--- config.mk ---
export PLATFORM = ihp-sg13g2
export DESIGN_NAME = mem_burst_reader_flat
export DESIGN_NICKNAME = d
export VERILOG_FILES = /design/src/rtl/mem_burst_reader_if.sv /design/src/rtl/mem_burst_reader.sv /design/src/flat_wrapper.sv
export SDC_FILE = /design/constraint.sdc
export NUM_CORES = 1
export LEC_CHECK = 0
export BUFFER_PORTS_ARGS = -buffer_cell sg13g2_buf_2
export CORE_ASPECT_RATIO = 1.25
export CORE_MARGIN = 17
export CORE_UTILIZATION = 53
export CTS_CLUSTER_DIAMETER = 80
export DETAILED_ROUTE_END_ITERATION = 16
export PLACE_DENSITY_LB_ADDON = 0.05
export RECOVER_POWER = 50
export SLEW_MARGIN = 20
export SYNTH_ARGS = -nofsm -noshare
export SYNTH_HDL_FRONTEND = slang
export SYNTH_SLANG_ARGS = --single-unit
--- constraint.sdc ---
create_clock -name clock -period 2.8 [get_ports clock]
set_clock_uncertainty 0.2 [all_clocks]
set_input_delay 0.14 -clock clock [delete_from_list [all_inputs] [get_ports clock]]
set_output_delay 0.14 -clock clock [all_outputs]
set_load 0.01 [all_outputs]
--- src/rtl/mem_burst_reader_if.sv ---
// Memory multiplexer slave-port bundle: 22-bit word address, 16-bit data,
// request/ready handshake with a last4 early-end hint for the arbiter.
interface mem_interface;
    logic [21:0] address;
    logic        request;
    logic        write_enable;
    logic        last4;
    logic [15:0] data_write;
    logic [15:0] data_read;
    logic        ready;

    modport master (
        output address, request, write_enable, last4, data_write,
        input  data_read, ready
    );

    modport slave (
        input  address, request, write_enable, last4, data_write,
        output data_read, ready
    );
endinterface

--- src/rtl/mem_burst_reader.sv ---
// Burst-reading DMA client: fetches a run of words into a FIFO and streams them out.
// Define MEM_BURST_READER_WRAP_EN to rescan the programmed run endlessly until abort.
module mem_burst_reader #(
    parameter int BURST = 8,
    parameter int DEPTH = 16
) (
    input  logic        clock,
    input  logic        reset,
    input  logic        start,
    input  logic [21:0] start_address,
    input  logic [21:0] length,
    input  logic        abort,
    output logic        busy,
    mem_interface.master mem,
    output logic [15:0] out_data,
    output logic        out_valid,
    input  logic        out_ready
);
    localparam int PW = $clog2(DEPTH);
    localparam int CW = PW + 1;
    localparam int BW = $clog2(BURST) + 1;

    typedef enum logic [1:0] {S_IDLE, S_WAIT_SPACE, S_BURST, S_GAP} state_t;

    state_t        state_q, state_d;
    logic [21:0]   cur_addr_q, cur_addr_d;
    logic [21:0]   remaining_q, remaining_d;
    logic [BW-1:0] burst_left_q, burst_left_d;
    logic [PW-1:0] wr_ptr_q, wr_ptr_d;
    logic [PW-1:0] rd_ptr_q, rd_ptr_d;
    logic [CW-1:0] count_q, count_d;
    logic          request_q, request_d;
    logic          busy_q, busy_d;
`ifdef MEM_BURST_READER_WRAP_EN
    logic [21:0]   run_addr_q, run_addr_d;
    logic [21:0]   run_len_q, run_len_d;
`endif

    logic [15:0]   fifo_mem [DEPTH];
    logic [21:0]   need;
    logic [21:0]   space;
    logic          has_space;
    logic          push;
    logic          pop;
    logic          start_ok;

    // Words are pushed on the accepting edge, so nothing is ever in flight
    // beyond the FIFO count itself.
    always_comb begin
        need      = (remaining_q < 22'(BURST)) ? remaining_q : 22'(BURST);
        space     = 22'(DEPTH) - 22'(count_q);
        has_space = (space >= need);
        start_ok  = start && !busy_q && (state_q == S_IDLE) && (length != 22'd0);
        push      = (state_q == S_BURST) && mem.ready && !abort;
        pop       = (count_q != '0) && out_ready;
    end

    always_comb begin
        state_d      = state_q;
        cur_addr_d   = cur_addr_q;
        remaining_d  = remaining_q;
        burst_left_d = burst_left_q;
        request_d    = request_q;
        busy_d       = busy_q;
        wr_ptr_d     = push ? wr_ptr_q + PW'(1) : wr_ptr_q;
        rd_ptr_d     = pop  ? rd_ptr_q + PW'(1) : rd_ptr_q;
        count_d      = count_q + CW'(push) - CW'(pop);
`ifdef MEM_BURST_READER_WRAP_EN
        run_addr_d   = run_addr_q;
        run_len_d    = run_len_q;
`endif

        case (state_q)
            S_IDLE: begin
                if (start_ok) begin
                    cur_addr_d  = start_address;
                    remaining_d = length;
                    busy_d      = 1'b1;
                    state_d     = S_WAIT_SPACE;
`ifdef MEM_BURST_READER_WRAP_EN
                    run_addr_d  = start_address;
                    run_len_d   = length;
`endif
                end
            end
            // GAP doubles as the space check so request is low for one cycle only.
            S_WAIT_SPACE, S_GAP: begin
                if ((state_q == S_GAP) && (remaining_q == 22'd0)) begin
                    state_d = S_IDLE;
                end else if (has_space) begin
                    burst_left_d = BW'(need);
                    request_d    = 1'b1;
                    state_d      = S_BURST;
                end else begin
                    state_d = S_WAIT_SPACE;
                end
            end
            S_BURST: begin
                if (push) begin
                    cur_addr_d   = cur_addr_q + 22'd1;
                    remaining_d  = remaining_q - 22'd1;
                    burst_left_d = burst_left_q - BW'(1);
`ifdef MEM_BURST_READER_WRAP_EN
                    if (remaining_q == 22'd1) begin
                        cur_addr_d  = run_addr_q;
                        remaining_d = run_len_q;
                    end
`endif
                    if (burst_left_q == BW'(1)) begin
                        request_d = 1'b0;
                        state_d   = S_GAP;
                    end
                end
            end
            default: state_d = S_IDLE;
        endcase

        if (busy_q && (state_d == S_IDLE) && (count_d == '0)) begin
            busy_d = 1'b0;
        end

        if (abort) begin
            state_d   = S_IDLE;
            request_d = 1'b0;
            busy_d    = 1'b0;
            wr_ptr_d  = '0;
            rd_ptr_d  = '0;
            count_d   = '0;
        end
    end

    always_ff @(posedge clock) begin
        if (reset) begin
            state_q      <= S_IDLE;
            cur_addr_q   <= '0;
            remaining_q  <= '0;
            burst_left_q <= '0;
            wr_ptr_q     <= '0;
            rd_ptr_q     <= '0;
            count_q      <= '0;
            request_q    <= 1'b0;
            busy_q       <= 1'b0;
`ifdef MEM_BURST_READER_WRAP_EN
            run_addr_q   <= '0;
            run_len_q    <= '0;
`endif
        end else begin
            state_q      <= state_d;
            cur_addr_q   <= cur_addr_d;
            remaining_q  <= remaining_d;
            burst_left_q <= burst_left_d;
            wr_ptr_q     <= wr_ptr_d;
            rd_ptr_q     <= rd_ptr_d;
            count_q      <= count_d;
            request_q    <= request_d;
            busy_q       <= busy_d;
`ifdef MEM_BURST_READER_WRAP_EN
            run_addr_q   <= run_addr_d;
            run_len_q    <= run_len_d;
`endif
        end
    end

    always_ff @(posedge clock) begin
        if (push) begin
            fifo_mem[wr_ptr_q] <= mem.data_read;
        end
    end

    assign busy             = busy_q;
    assign out_valid        = (count_q != '0);
    assign out_data         = out_valid ? fifo_mem[rd_ptr_q] : 16'd0;
    assign mem.request      = request_q;
    assign mem.address      = cur_addr_q;
    assign mem.last4        = request_q && (burst_left_q <= BW'(4));
    assign mem.write_enable = 1'b0;
    assign mem.data_write   = 16'd0;
endmodule
--- src/flat_wrapper.sv ---
// flat-port wrapper written by rule: the top's interface ports become plain ports
module mem_burst_reader_flat 
#(
    parameter int BURST = 8,
    parameter int DEPTH = 16
)
  (clock, reset, start, start_address, length, abort, busy, out_data, out_valid, out_ready, mem_address, mem_request, mem_write_enable, mem_last4, mem_data_write, mem_data_read, mem_ready);
  mem_interface mem_i ();
  input  logic clock;
  input  logic reset;
  input  logic start;
  input  logic [21:0] start_address;
  input  logic [21:0] length;
  input  logic abort;
  output logic busy;
  output logic [15:0] out_data;
  output logic out_valid;
  input  logic out_ready;
  output wire logic [$bits(mem_i.address)-1:0] mem_address;
  output wire logic [$bits(mem_i.request)-1:0] mem_request;
  output wire logic [$bits(mem_i.write_enable)-1:0] mem_write_enable;
  output wire logic [$bits(mem_i.last4)-1:0] mem_last4;
  output wire logic [$bits(mem_i.data_write)-1:0] mem_data_write;
  input wire logic [$bits(mem_i.data_read)-1:0] mem_data_read;
  input wire logic [$bits(mem_i.ready)-1:0] mem_ready;
  assign mem_address = mem_i.address;
  assign mem_request = mem_i.request;
  assign mem_write_enable = mem_i.write_enable;
  assign mem_last4 = mem_i.last4;
  assign mem_data_write = mem_i.data_write;
  assign mem_i.data_read = mem_data_read;
  assign mem_i.ready = mem_ready;
  mem_burst_reader #(.BURST(BURST), .DEPTH(DEPTH)) u_core (.clock(clock), .reset(reset), .start(start), .start_address(start_address), .length(length), .abort(abort), .busy(busy), .mem(mem_i), .out_data(out_data), .out_valid(out_valid), .out_ready(out_ready));
endmodule
==> results.tsv, run 1 <==
metric	value	unit
final_cell_mix	325 x dfrbpq_1, 325 x tiehi, 269 x mux2_1	
die_h	301	µm
slew_headroom	80.9	%
grt_usage	9.88	%
start_util	53.6	%
p_per_area	303	mW/mm²
portBuffers	107	
worstMarginPinSlew	0.478	ns
grt_pass1_wl	86100	µm
cts_root_buf	buf_8	
placed_cells	1801	
n_antenna_cell	0	
grt_pass1_vias	12100	
place_area	0.0332	mm²
timing.final.crit_share	81.5	%
utilization	64.7	%
grt.overflow.total	0	
rsz0062_at_grt	no	
clk_latency	0.33	ns
gp_congestion	0.468	
power	11.1	mW
synth_seq_cells	325	
ir_drop	3810	µV
critPathKind	flip-flop to primary output	
layout_min_cycle_time	2.28	ns
htreeDepth	3	
nNetsFinal	1982	
clock_sinks	325	
fmax	438	MHz
max_cap_violations	0	
synthTopCellsByArea	dfrbpq_1 53%, mux2_1 16%, mux4_1 9.2%	
dominantRegCellSynth	dfrbpq_1	
busiest_layer	Metal2	
path_clk_slew	0.03	ns
max_stage_delay	0.41	ns
cts_buffers	50	
rows	70	
synthCells	1370	
cp.arrival	1.94	ns
post_cts.repair.setup_buffers	0	
layoutNonFillerInstCount	1924	
routed_via_density	5.94	
synth_top_cell_by_area	dfrbpq_1	
area_growth	20.7	%
dieWidth	248	µm
synthDistinctLibCells	39	
dieArea	0.0746	mm²
synthesis.area	0.0302	mm²
dpl_worst_slack	0.782	ns
crit_top_cell	buf_2	
avgRoutedWirePerCell	29.1	µm
path_max_fanout	8	
finalSetupTns	0	ns
ios	125	
fin_ws	0.518	ns
cts_buffer_depth	3	
min_from	start	
hold_ws	0.0738	ns
hold_path.class	input pin to flip-flop	
p_leak	1480	nW
drt_iter0_drc	630	
grtUsagemetal4	0.0587	%
ant_nets	0	
via_count	11400	
status	finished clean	
endpoint_kind	primary output	
hold_violations	0	
dp_hpwl	42100	µm
cp.required	2.46	ns
drc_errors	0	
antenna_found_initial	0	
metal3_usage	14.5	%
num_tap_cells	0	
use_metal2	26.3	%
coreArea	0.0564	mm²
grt_start_max_net_pins	9	
syn_area_per_cell	22.1	µm²
critPathLaunchType	flip-flop	
cts_tree	built	
drv_slew	0	
yosysSeqAreaShare	52.6	%
yosysWarnings	1	
first_pass_iters	5	
yosysTopAreaCellShare	52.6	%
drv_fanout	0	
cp_slowest_cell	dfrbpq_1	
r2r-start	u_core.remaining_q[0]	
drive_gt1_share	8.32	%
stdcell_area	0.0365	mm²
cp_cell_sequence	buf_2 -> buf_2 -> mux4_1 -> mux4_1 -> and2_1 -> buf_2	
routed_wirelength	56100	µm
finalSetupViolCount	0	
metal layers:
layer | part of all wire (%) | routed length, µm | up-vias
Metal1 | - | - | 5975
Metal2 | 56 | 31600 | 5321
Metal3 | 42 | 23500 | 139
Metal4 | 1.7 | 964 | 0
Metal5 | 0 | 0 | -
path summary, 6_finish.rpt:
path                            endpoint  slack [ns]  cells after the start
setup / recovery             out_data[0]        0.52                      6
hold / removal               u_core.busy        0.07                      4
setup reg to reg  u_core.remaining_q[15]        0.57                      7
hold reg to reg       u_core.mem.request        0.11                      2
cell type report:
cell class                 instances  area, µm²
clock buffer                      57       2390
clock inverter                     3       16.3
multi-input combinational        851      12500
sequential                       325      15900
inverter                          20        109
timing repair buffer             326       3110
fill                            2659      19900
tie                              342       2480
state kept, by name (all words and copies together), names as in the netlist, named ones only:
| signal | count |
|---|---|
| u_core.mem.address | 22 |
| u_core.rd_ptr_q | 4 |
| u_core.remaining_q | 22 |
| u_core.burst_left_q | 4 |
| u_core.fifo_mem | 256 |
| u_core.mem.request | 1 |
| u_core.count_q | 5 |
| u_core.state_q | 2 |
| u_core.wr_ptr_q | 4 |
| u_core.busy | 1 |
power breakdown:
| part | internal [mW] | switching, mW | total, mW |
|---|---|---|---|
| clock | 2.71 | 1.39 | 4.11 |
| combinational | 0.226 | 0.276 | 0.502 |
| sequential | 6.40 | 0.0489 | 6.45 |
| total | 9.34 | 1.72 | 11.1 |
critical path, delay by kind of cell (launching register included):
kind,cells,cell delay (ns)
and+or+nand+nor,1,0.09
muxes,2,0.50
buffers and inverters,3,0.61
DFF,1,0.41
synthesized netlist by cell type (6+ instances only):
cell        n
dfrbpq_1  325
inv_1      20
buf_4      29
a21oi_1    86
and2_1     31
nor3_1     18
a221oi_1   15
buf_1      97
mux2_1    269
nand2b_1    9
o21ai_1    67
mux4_1     73
xnor2_1     9
and4_1      6
nand2_1    44
buf_2      36
nand3_1    17
nor2b_1    14
a21o_1      8
nor2_1     80
nand4_1    10
or2_1      27
nor4_1     14
a22oi_1    16
buf_8      10
cells by family after synthesis:
group | count (synthesis) | synth area share (%)
mux | 342 | 25.3
flops | 325 | 52.6
simple gates | 302 | 9.09
compound gates | 193 | 6.27
buf+inv | 192 | 5.94
xor+xnor | 14 | 0.672
other cells | 2 | 0.0480
timing repair:
action                                  4_1_cts  5_1_grt
endpoints found under the setup margin        0        0
endpoints found under the hold margin       195        0
gates resized for setup                       0        0
hold buffers                                 63        0
Power figures use the tool's default switching activity.
==> inputs of run 2 (changes only) <==
--- a/config.mk
+++ b/config.mk
@@ -5,6 +5,7 @@
 export SDC_FILE = /design/constraint.sdc
 export NUM_CORES = 1
 export LEC_CHECK = 0
+export ABC_AREA = 1
 export BUFFER_PORTS_ARGS = -buffer_cell sg13g2_buf_2
 export CORE_ASPECT_RATIO = 1.25
 export CORE_MARGIN = 17
==> constraint.sdc (replaced) <==
create_clock -name clock -period 2.03 [get_ports clock]
set_clock_uncertainty 0.2 [all_clocks]
set_input_delay 0.1015 -clock clock [delete_from_list [all_inputs] [get_ports clock]]
set_output_delay 0.1015 -clock clock [all_outputs]
set_load 0.01 [all_outputs]
==> run 2 against run 1 <==
- global-route usage rose by 1.2 points
- synthesized cell count rose by 44%
- hold slack improved by 0.013 ns
- sequential cell count did not move
- utilization rose by 3.5 points
- clock-buffer cell count rose by 1
- largest power group unchanged
==> results.tsv, run 2 <==
metric	value	unit	change
cp.required	2.03	ns	-0.43 ns
final_cell_mix	452 x o21ai_1, 325 x tiehi, 320 x nand2_1		
synth_seq_cells	325		unchanged
grt.overflow.total	0		unchanged
slew_headroom	88.9	%	+7.9 points
start_util	53.9	%	+0.27 points
grtUsagemetal4	0	%	-0.059 points
rsz0062_at_grt	yes		
htreeDepth	3		unchanged
avgRoutedWirePerCell	23.7	µm	-19%
synthCells	1968		+44%
via_count	15100		+32%
grt_usage	11.0	%	+1.2 points
die_h	298	µm	-0.91%
stdcell_area	0.0375	mm²	+2.8%
power	16.5	mW	+49%
synthesis.area	0.0296	mm²	-2.0%
hold_violations	0		unchanged
synth_top_cell_by_area	dfrbpq_1		
ir_drop	14700	µV	+290%
cts_buffers	50		unchanged
place_area	0.0337	mm²	+1.6%
cts_tree	built		
ios	125		unchanged
critPathKind	flip-flop to flip-flop		
area_growth	26.7	%	
rows	69		-1.4%
yosysSeqAreaShare	53.7	%	+1.1 points
gp_congestion	0.527		+13%
use_metal2	29.3	%	+3.0 points
endpoint_kind	flip-flop		
fmax	504	MHz	
worstMarginPinSlew	0.279	ns	-0.199 ns
layout_min_cycle_time	1.98	ns	
path_clk_slew	0.03	ns	about the same
grt_pass1_wl	97500	µm	+13%
utilization	68.3	%	+3.5 points
p_leak	1300	nW	-12%
hold_ws	0.0865	ns	+0.0128 ns
busiest_layer	Metal2		
portBuffers	107		unchanged
finalSetupViolCount	0		unchanged
syn_area_per_cell	15.1	µm²	-32%
yosysWarnings	1		unchanged
top_register	u_core.fifo_mem		
clock_sinks	325		unchanged
hold_path.class	flip-flop to flip-flop		
routed_wirelength	62400	µm	+11%
antenna_found_initial	0		unchanged
finalSetupTns	0	ns	unchanged
status	finished clean		
ant_nets	0		unchanged
synth_most_common_cell	o21ai_1		
p_per_area	439	mW/mm²	+45%
max_cap_violations	0		unchanged
drive_gt1_share	9.98	%	+1.7 points
timing.final.crit_share	97.7	%	
yosysTopAreaCellShare	53.7	%	+1.1 points
grt_pass1_vias	14700		+21%
drv_fanout	0		unchanged
critPathLaunchType	flip-flop		
dominantRegCellSynth	dfrbpq_1		
synthDistinctLibCells	34		-13%
dieArea	0.0732	mm²	-1.8%
metal3_usage	16.3	%	+1.9 points
cts_root_buf	buf_8		
path_max_fanout	5		-3
coreArea	0.0550	mm²	-2.5%
drv_slew	0		unchanged
clk_latency	0.32	ns	about the same
cp.arrival	1.98	ns	+0.04 ns
cts_buffer_depth	3		unchanged
num_tap_cells	0		unchanged
synthTopCellsByArea	dfrbpq_1 54%, o21ai_1 14%, nand2_1 7.9%		
yosys-top-cells-count	452 x o21ai_1, 325 x dfrbpq_1, 324 x nand2_1		
first_pass_iters	5		unchanged
dieWidth	245	µm	-0.88%
largest_reg_flops	256		unchanged
dp_hpwl	46400	µm	+10%
nNetsFinal	2696		+36%
grt_start_max_net_pins	9		unchanged
drc_errors	0		unchanged
routed_via_density	5.73		-3.7%
final_common_cell	o21ai_1		
n_antenna_cell	0		unchanged
drt_iter0_drc	988		+57%
run 2: repair_timing:
item	4_1_cts	5_1_grt
setup buffers	1	24
pin swaps	0	19
gates resized for setup	9	57
hold buffers	66	0
hold endpoints to repair	187	0
endpoints found under the setup margin	17	43
run 2: worst paths after layout:
kind | from | endpoint | slack, ns | cells after the start
setup / recovery | u_core.mem.address[1] | u_core.mem.address[21] | 0.05 | 13
hold / removal | u_core.fifo_mem[5][7] | u_core.fifo_mem[5][7] | 0.09 | 2
setup reg to reg | u_core.mem.address[1] | u_core.mem.address[21] | 0.05 | 13
hold reg to reg | u_core.fifo_mem[5][7] | u_core.fifo_mem[5][7] | 0.09 | 2
run 2: logic make-up (layout without fill, tap and decap cells):
| family | count (synthesis) | in the layout | share of synthesized area [%] |
|---|---|---|---|
| flip-flops | 325 | 325 | 53.7 |
| buffers and inverters | 362 | 690 | 7.89 |
| XOR/XNOR | 15 | 15 | 0.735 |
| AND/OR/NAND/NOR | 549 | 549 | 14.9 |
| other | 2 | 342 | 0.0490 |
| AO/OA/AOI/OAI | 715 | 715 | 22.7 |
run 2: layout make-up:
| type | count | area [µm²] |
|---|---|---|
| Fill cell | 2714 | 17400 |
| Clock buffer | 58 | 2410 |
| Inverter | 186 | 1040 |
| Tie cell | 342 | 2480 |
| Sequential cell | 325 | 15900 |
| Timing Repair Buffer | 446 | 4210 |
| Multi-Input combinational cell | 1279 | 11500 |
run 2: per-layer routing:
metal	routed length, µm	part of all wire, %	vias up
Metal5	14	0.022	-
Metal2	34400	55	6866
Metal1	-	-	7812
Metal3	25700	41	408
Metal4	2290	3.7	6
run 2: through the flow:
stage	cells	setup slack (ns)
2_1_floorplan	2308	0.115
3_5_place_dp	2487	-0.0117
5_1_grt	2636	-0.124
3_3_place_gp	2487	0.0406
6_report	2636	0.0471
4_1_cts	2612	0.00128
run 2: power breakdown:
group | switching (mW) | internal (mW) | total (mW)
clock | 1.91 | 3.77 | 5.69
sequential | 0.104 | 8.90 | 9.00
combinational | 1.10 | 0.683 | 1.78
run 2: critical path, stage by stage, from the launching register on:
cell and delay [ns]:
dfrbpq_2 0.19, nand2_2 0.09, nor3_2 0.10, nand4_1 0.17
nor3_2 0.12, nand4_1 0.17, nor3_2 0.17, nand4_1 0.19
nor3_2 0.18, nand2_1 0.08, nand2_1 0.04, nand3_1 0.07
nand2_1 0.04, a21oi_1 0.05
==> inputs of run 3 (changes only) <==
--- a/config.mk
+++ b/config.mk
@@ -9,7 +9,7 @@
 export BUFFER_PORTS_ARGS = -buffer_cell sg13g2_buf_2
 export CORE_ASPECT_RATIO = 1.25
 export CORE_MARGIN = 17
-export CORE_UTILIZATION = 53
+export CORE_UTILIZATION = 30
 export CTS_CLUSTER_DIAMETER = 80
 export DETAILED_ROUTE_END_ITERATION = 16
 export PLACE_DENSITY_LB_ADDON = 0.05
==> run 3 against run 2 <==
- non-clock buffer count up 4
- clock-buffer cell count shrank 1
- via count decreased by 2.7%
- sequential cell count did not move
- worst setup slack got worse by 0.0091 ns
- maximum frequency down 0.46%
- utilization decreased by 29 points
- combinational power grew 4%
- clock power increased by 8.8%
- register-to-register slack hardly changed
- sequential share of layout area shrank 0.55 points
- critical path depth up 1
==> results.tsv, run 3 (synthesized netlist as in run 2, its figures left out) <==
metric	value	unit	change
start_util	30.3	%	-24 points
drive_gt1_share	11.6	%	+1.7 points
hold_end	u_core.rd_ptr_q[3]		
cts_buffers	51		+2.0%
timing.final.crit_share	98.1	%	+0.45 points
grt_start_max_net_pins	9		unchanged
rsz0062_at_grt	yes		
avgRoutedWirePerCell	26.7	µm	+13%
dieWidth	315	µm	+28%
largest_reg_flops	256		unchanged
metal4WireLength	933	µm	-59%
drt_iter0_drc	629		-36%
gp_congestion	0.522		-0.89%
fmax	502	MHz	-0.46%
placed_cells	2503		+0.64%
grt_pass1_wl	107000	µm	+10%
min_from	u_core.rd_ptr_q[3]		
grt_pass1_vias	15400		+4.5%
num_tap_cells	0		unchanged
dieArea	0.121	mm²	+66%
critPathKind	flip-flop to flip-flop		
critPathLaunchType	flip-flop		
clk_latency	0.29	ns	-0.03 ns
drc_errors	0		unchanged
path_max_fanout	4		-1
status	finished clean		
drv_fanout	0		unchanged
dp_hpwl	54000	µm	+16%
rr_worst_depth	14		+1
path_clk_slew	0.03	ns	about the same
grt_usage	7.61	%	-3.4 points
hold_ws	0.0802	ns	-0.00634 ns
ir_drop	11300	µV	-23%
metal2_length	37500	µm	+9.0%
r2r_slack	0.04	ns	about the same
ios	125		unchanged
top_register	u_core.fifo_mem		
dr_wl_metal3	32100	µm	+25%
layout_min_cycle_time	1.99	ns	+0.00910 ns
finalSetupViolCount	0		unchanged
worstMarginPinSlew	0.290	ns	+0.0111 ns
die_h	385	µm	+29%
hold_path.class	flip-flop to flip-flop		
cts_tree	built		
max_cap_violations	0		unchanged
antenna_found_initial	0		unchanged
cp.required	1.99	ns	-0.04 ns
final_cell_mix	452 x o21ai_1, 325 x tiehi, 322 x nand2_1		
n_antenna_cell	0		unchanged
grt.overflow.total	0		unchanged
slew_headroom	88.4	%	-0.44 points
via_count	14700		-2.7%
portBuffers	107		unchanged
layoutNonFillerInstCount	2646		+0.38%
routed_via_density	5.55		-3.0%
rows	92		+33%
drv_slew	0		unchanged
r2r-start	u_core.mem.address[0]		
first_pass_iters	7		+2
nNetsFinal	2701		+0.19%
final_common_cell	o21ai_1		
p_per_area	448	mW/mm²	+2.2%
ant_nets	0		unchanged
clock_sinks	325		unchanged
htreeDepth	3		unchanged
routed_wirelength	70600	µm	+13%
hold_violations	0		unchanged
hold_depth	1		-1
cts_root_buf	buf_16		
endpoint_kind	flip-flop		
power	17.0	mW	+3.5%
area_growth	28.3	%	
cts_buffer_depth	3		unchanged
coreArea	0.0977	mm²	+78%
p_leak	3900	nW	+200%
r2r_end	u_core.mem.address[21]		
cp.arrival	1.95	ns	-0.03 ns
run 3: cell types whose count changed in the layout (fill, tap and decap cells not counted), sizes merged:
cell         delta
buf             +1
inv             +7
dlygate4sd3     +2
run 3: power by group:
part / switching [mW] / internal, mW
Sequential: 0.103 / 8.90
Combinational: 1.13 / 0.722
Clock: 2.10 / 4.09
run 3: final cells by class:
class / instances / area [µm²]
Fill cell: 6282 / 59600
Sequential cell: 325 / 15900
Multi-Input combinational cell: 1279 / 11500
Timing Repair Buffer: 450 / 4470
Clock buffer: 57 / 2590
Tie cell: 342 / 2480
Inverter: 186 / 1030
Clock inverter: 7 / 45.4
run 3: what timing repair did:
action	4_1_cts	5_1_grt
resized for setup	13	80
setup buffers	0	11
endpoints found under the setup margin	13	149
pin swaps	0	26
hold buffers	68	0
endpoints found under the hold margin	172	0
run 3: layer usage:
metal   GRT usage, %  up-vias  share of wire, %
Metal1             -     7837                 -
Metal2          18.3     6702                53
Metal3          12.6      145                46
Metal4             0        4               1.3
Metal5             0        -             0.016
run 3: worst max-delay path by stage:
stage	start	end	cells after the start
6_report	u_core.mem.address[0]	u_core.mem.address[21]	14
5_1_grt	u_core.mem.address[1]	u_core.mem.address[21]	14
4_1_cts	flip-flop	out_data[9]	8
3_5_place_dp	length[15]	u_core.mem.address[14]	9
3_3_place_gp	length[15]	u_core.mem.address[14]	9
2_1_floorplan	u_core.mem.address[1]	u_core.mem.address[18]	12
run 3: per-stage QoR:
stage | area (µm²) | worst slack, ns | setup TNS (ns) | util (%)
global route | 38000 | -0.130 | -0.402 | 38.9
floorplan | 32100 | 0.115 | 0 | -
global placement | 33800 | -0.0650 | -0.169 | 34.6
detailed placement | 33800 | -0.0251 | -0.0372 | 34.6
CTS | 37600 | 0.00357 | 0 | 38.5
finish | 38000 | 0.0380 | 0 | 38.9
run 3: worst max-delay path, stage by stage, from the launching register on:
cell	delay, ns
dfrbpq_2	0.19
nand2_2	0.06
nor3_2	0.11
nand4_1	0.16
nor3_2	0.13
nand4_1	0.10
buf_2	0.11
nor3_2	0.13
nand4_1	0.19
nor3_2	0.17
nand2_1	0.08
nand2_1	0.04
nand3_1	0.08
nand2_1	0.05
a21oi_1	0.05
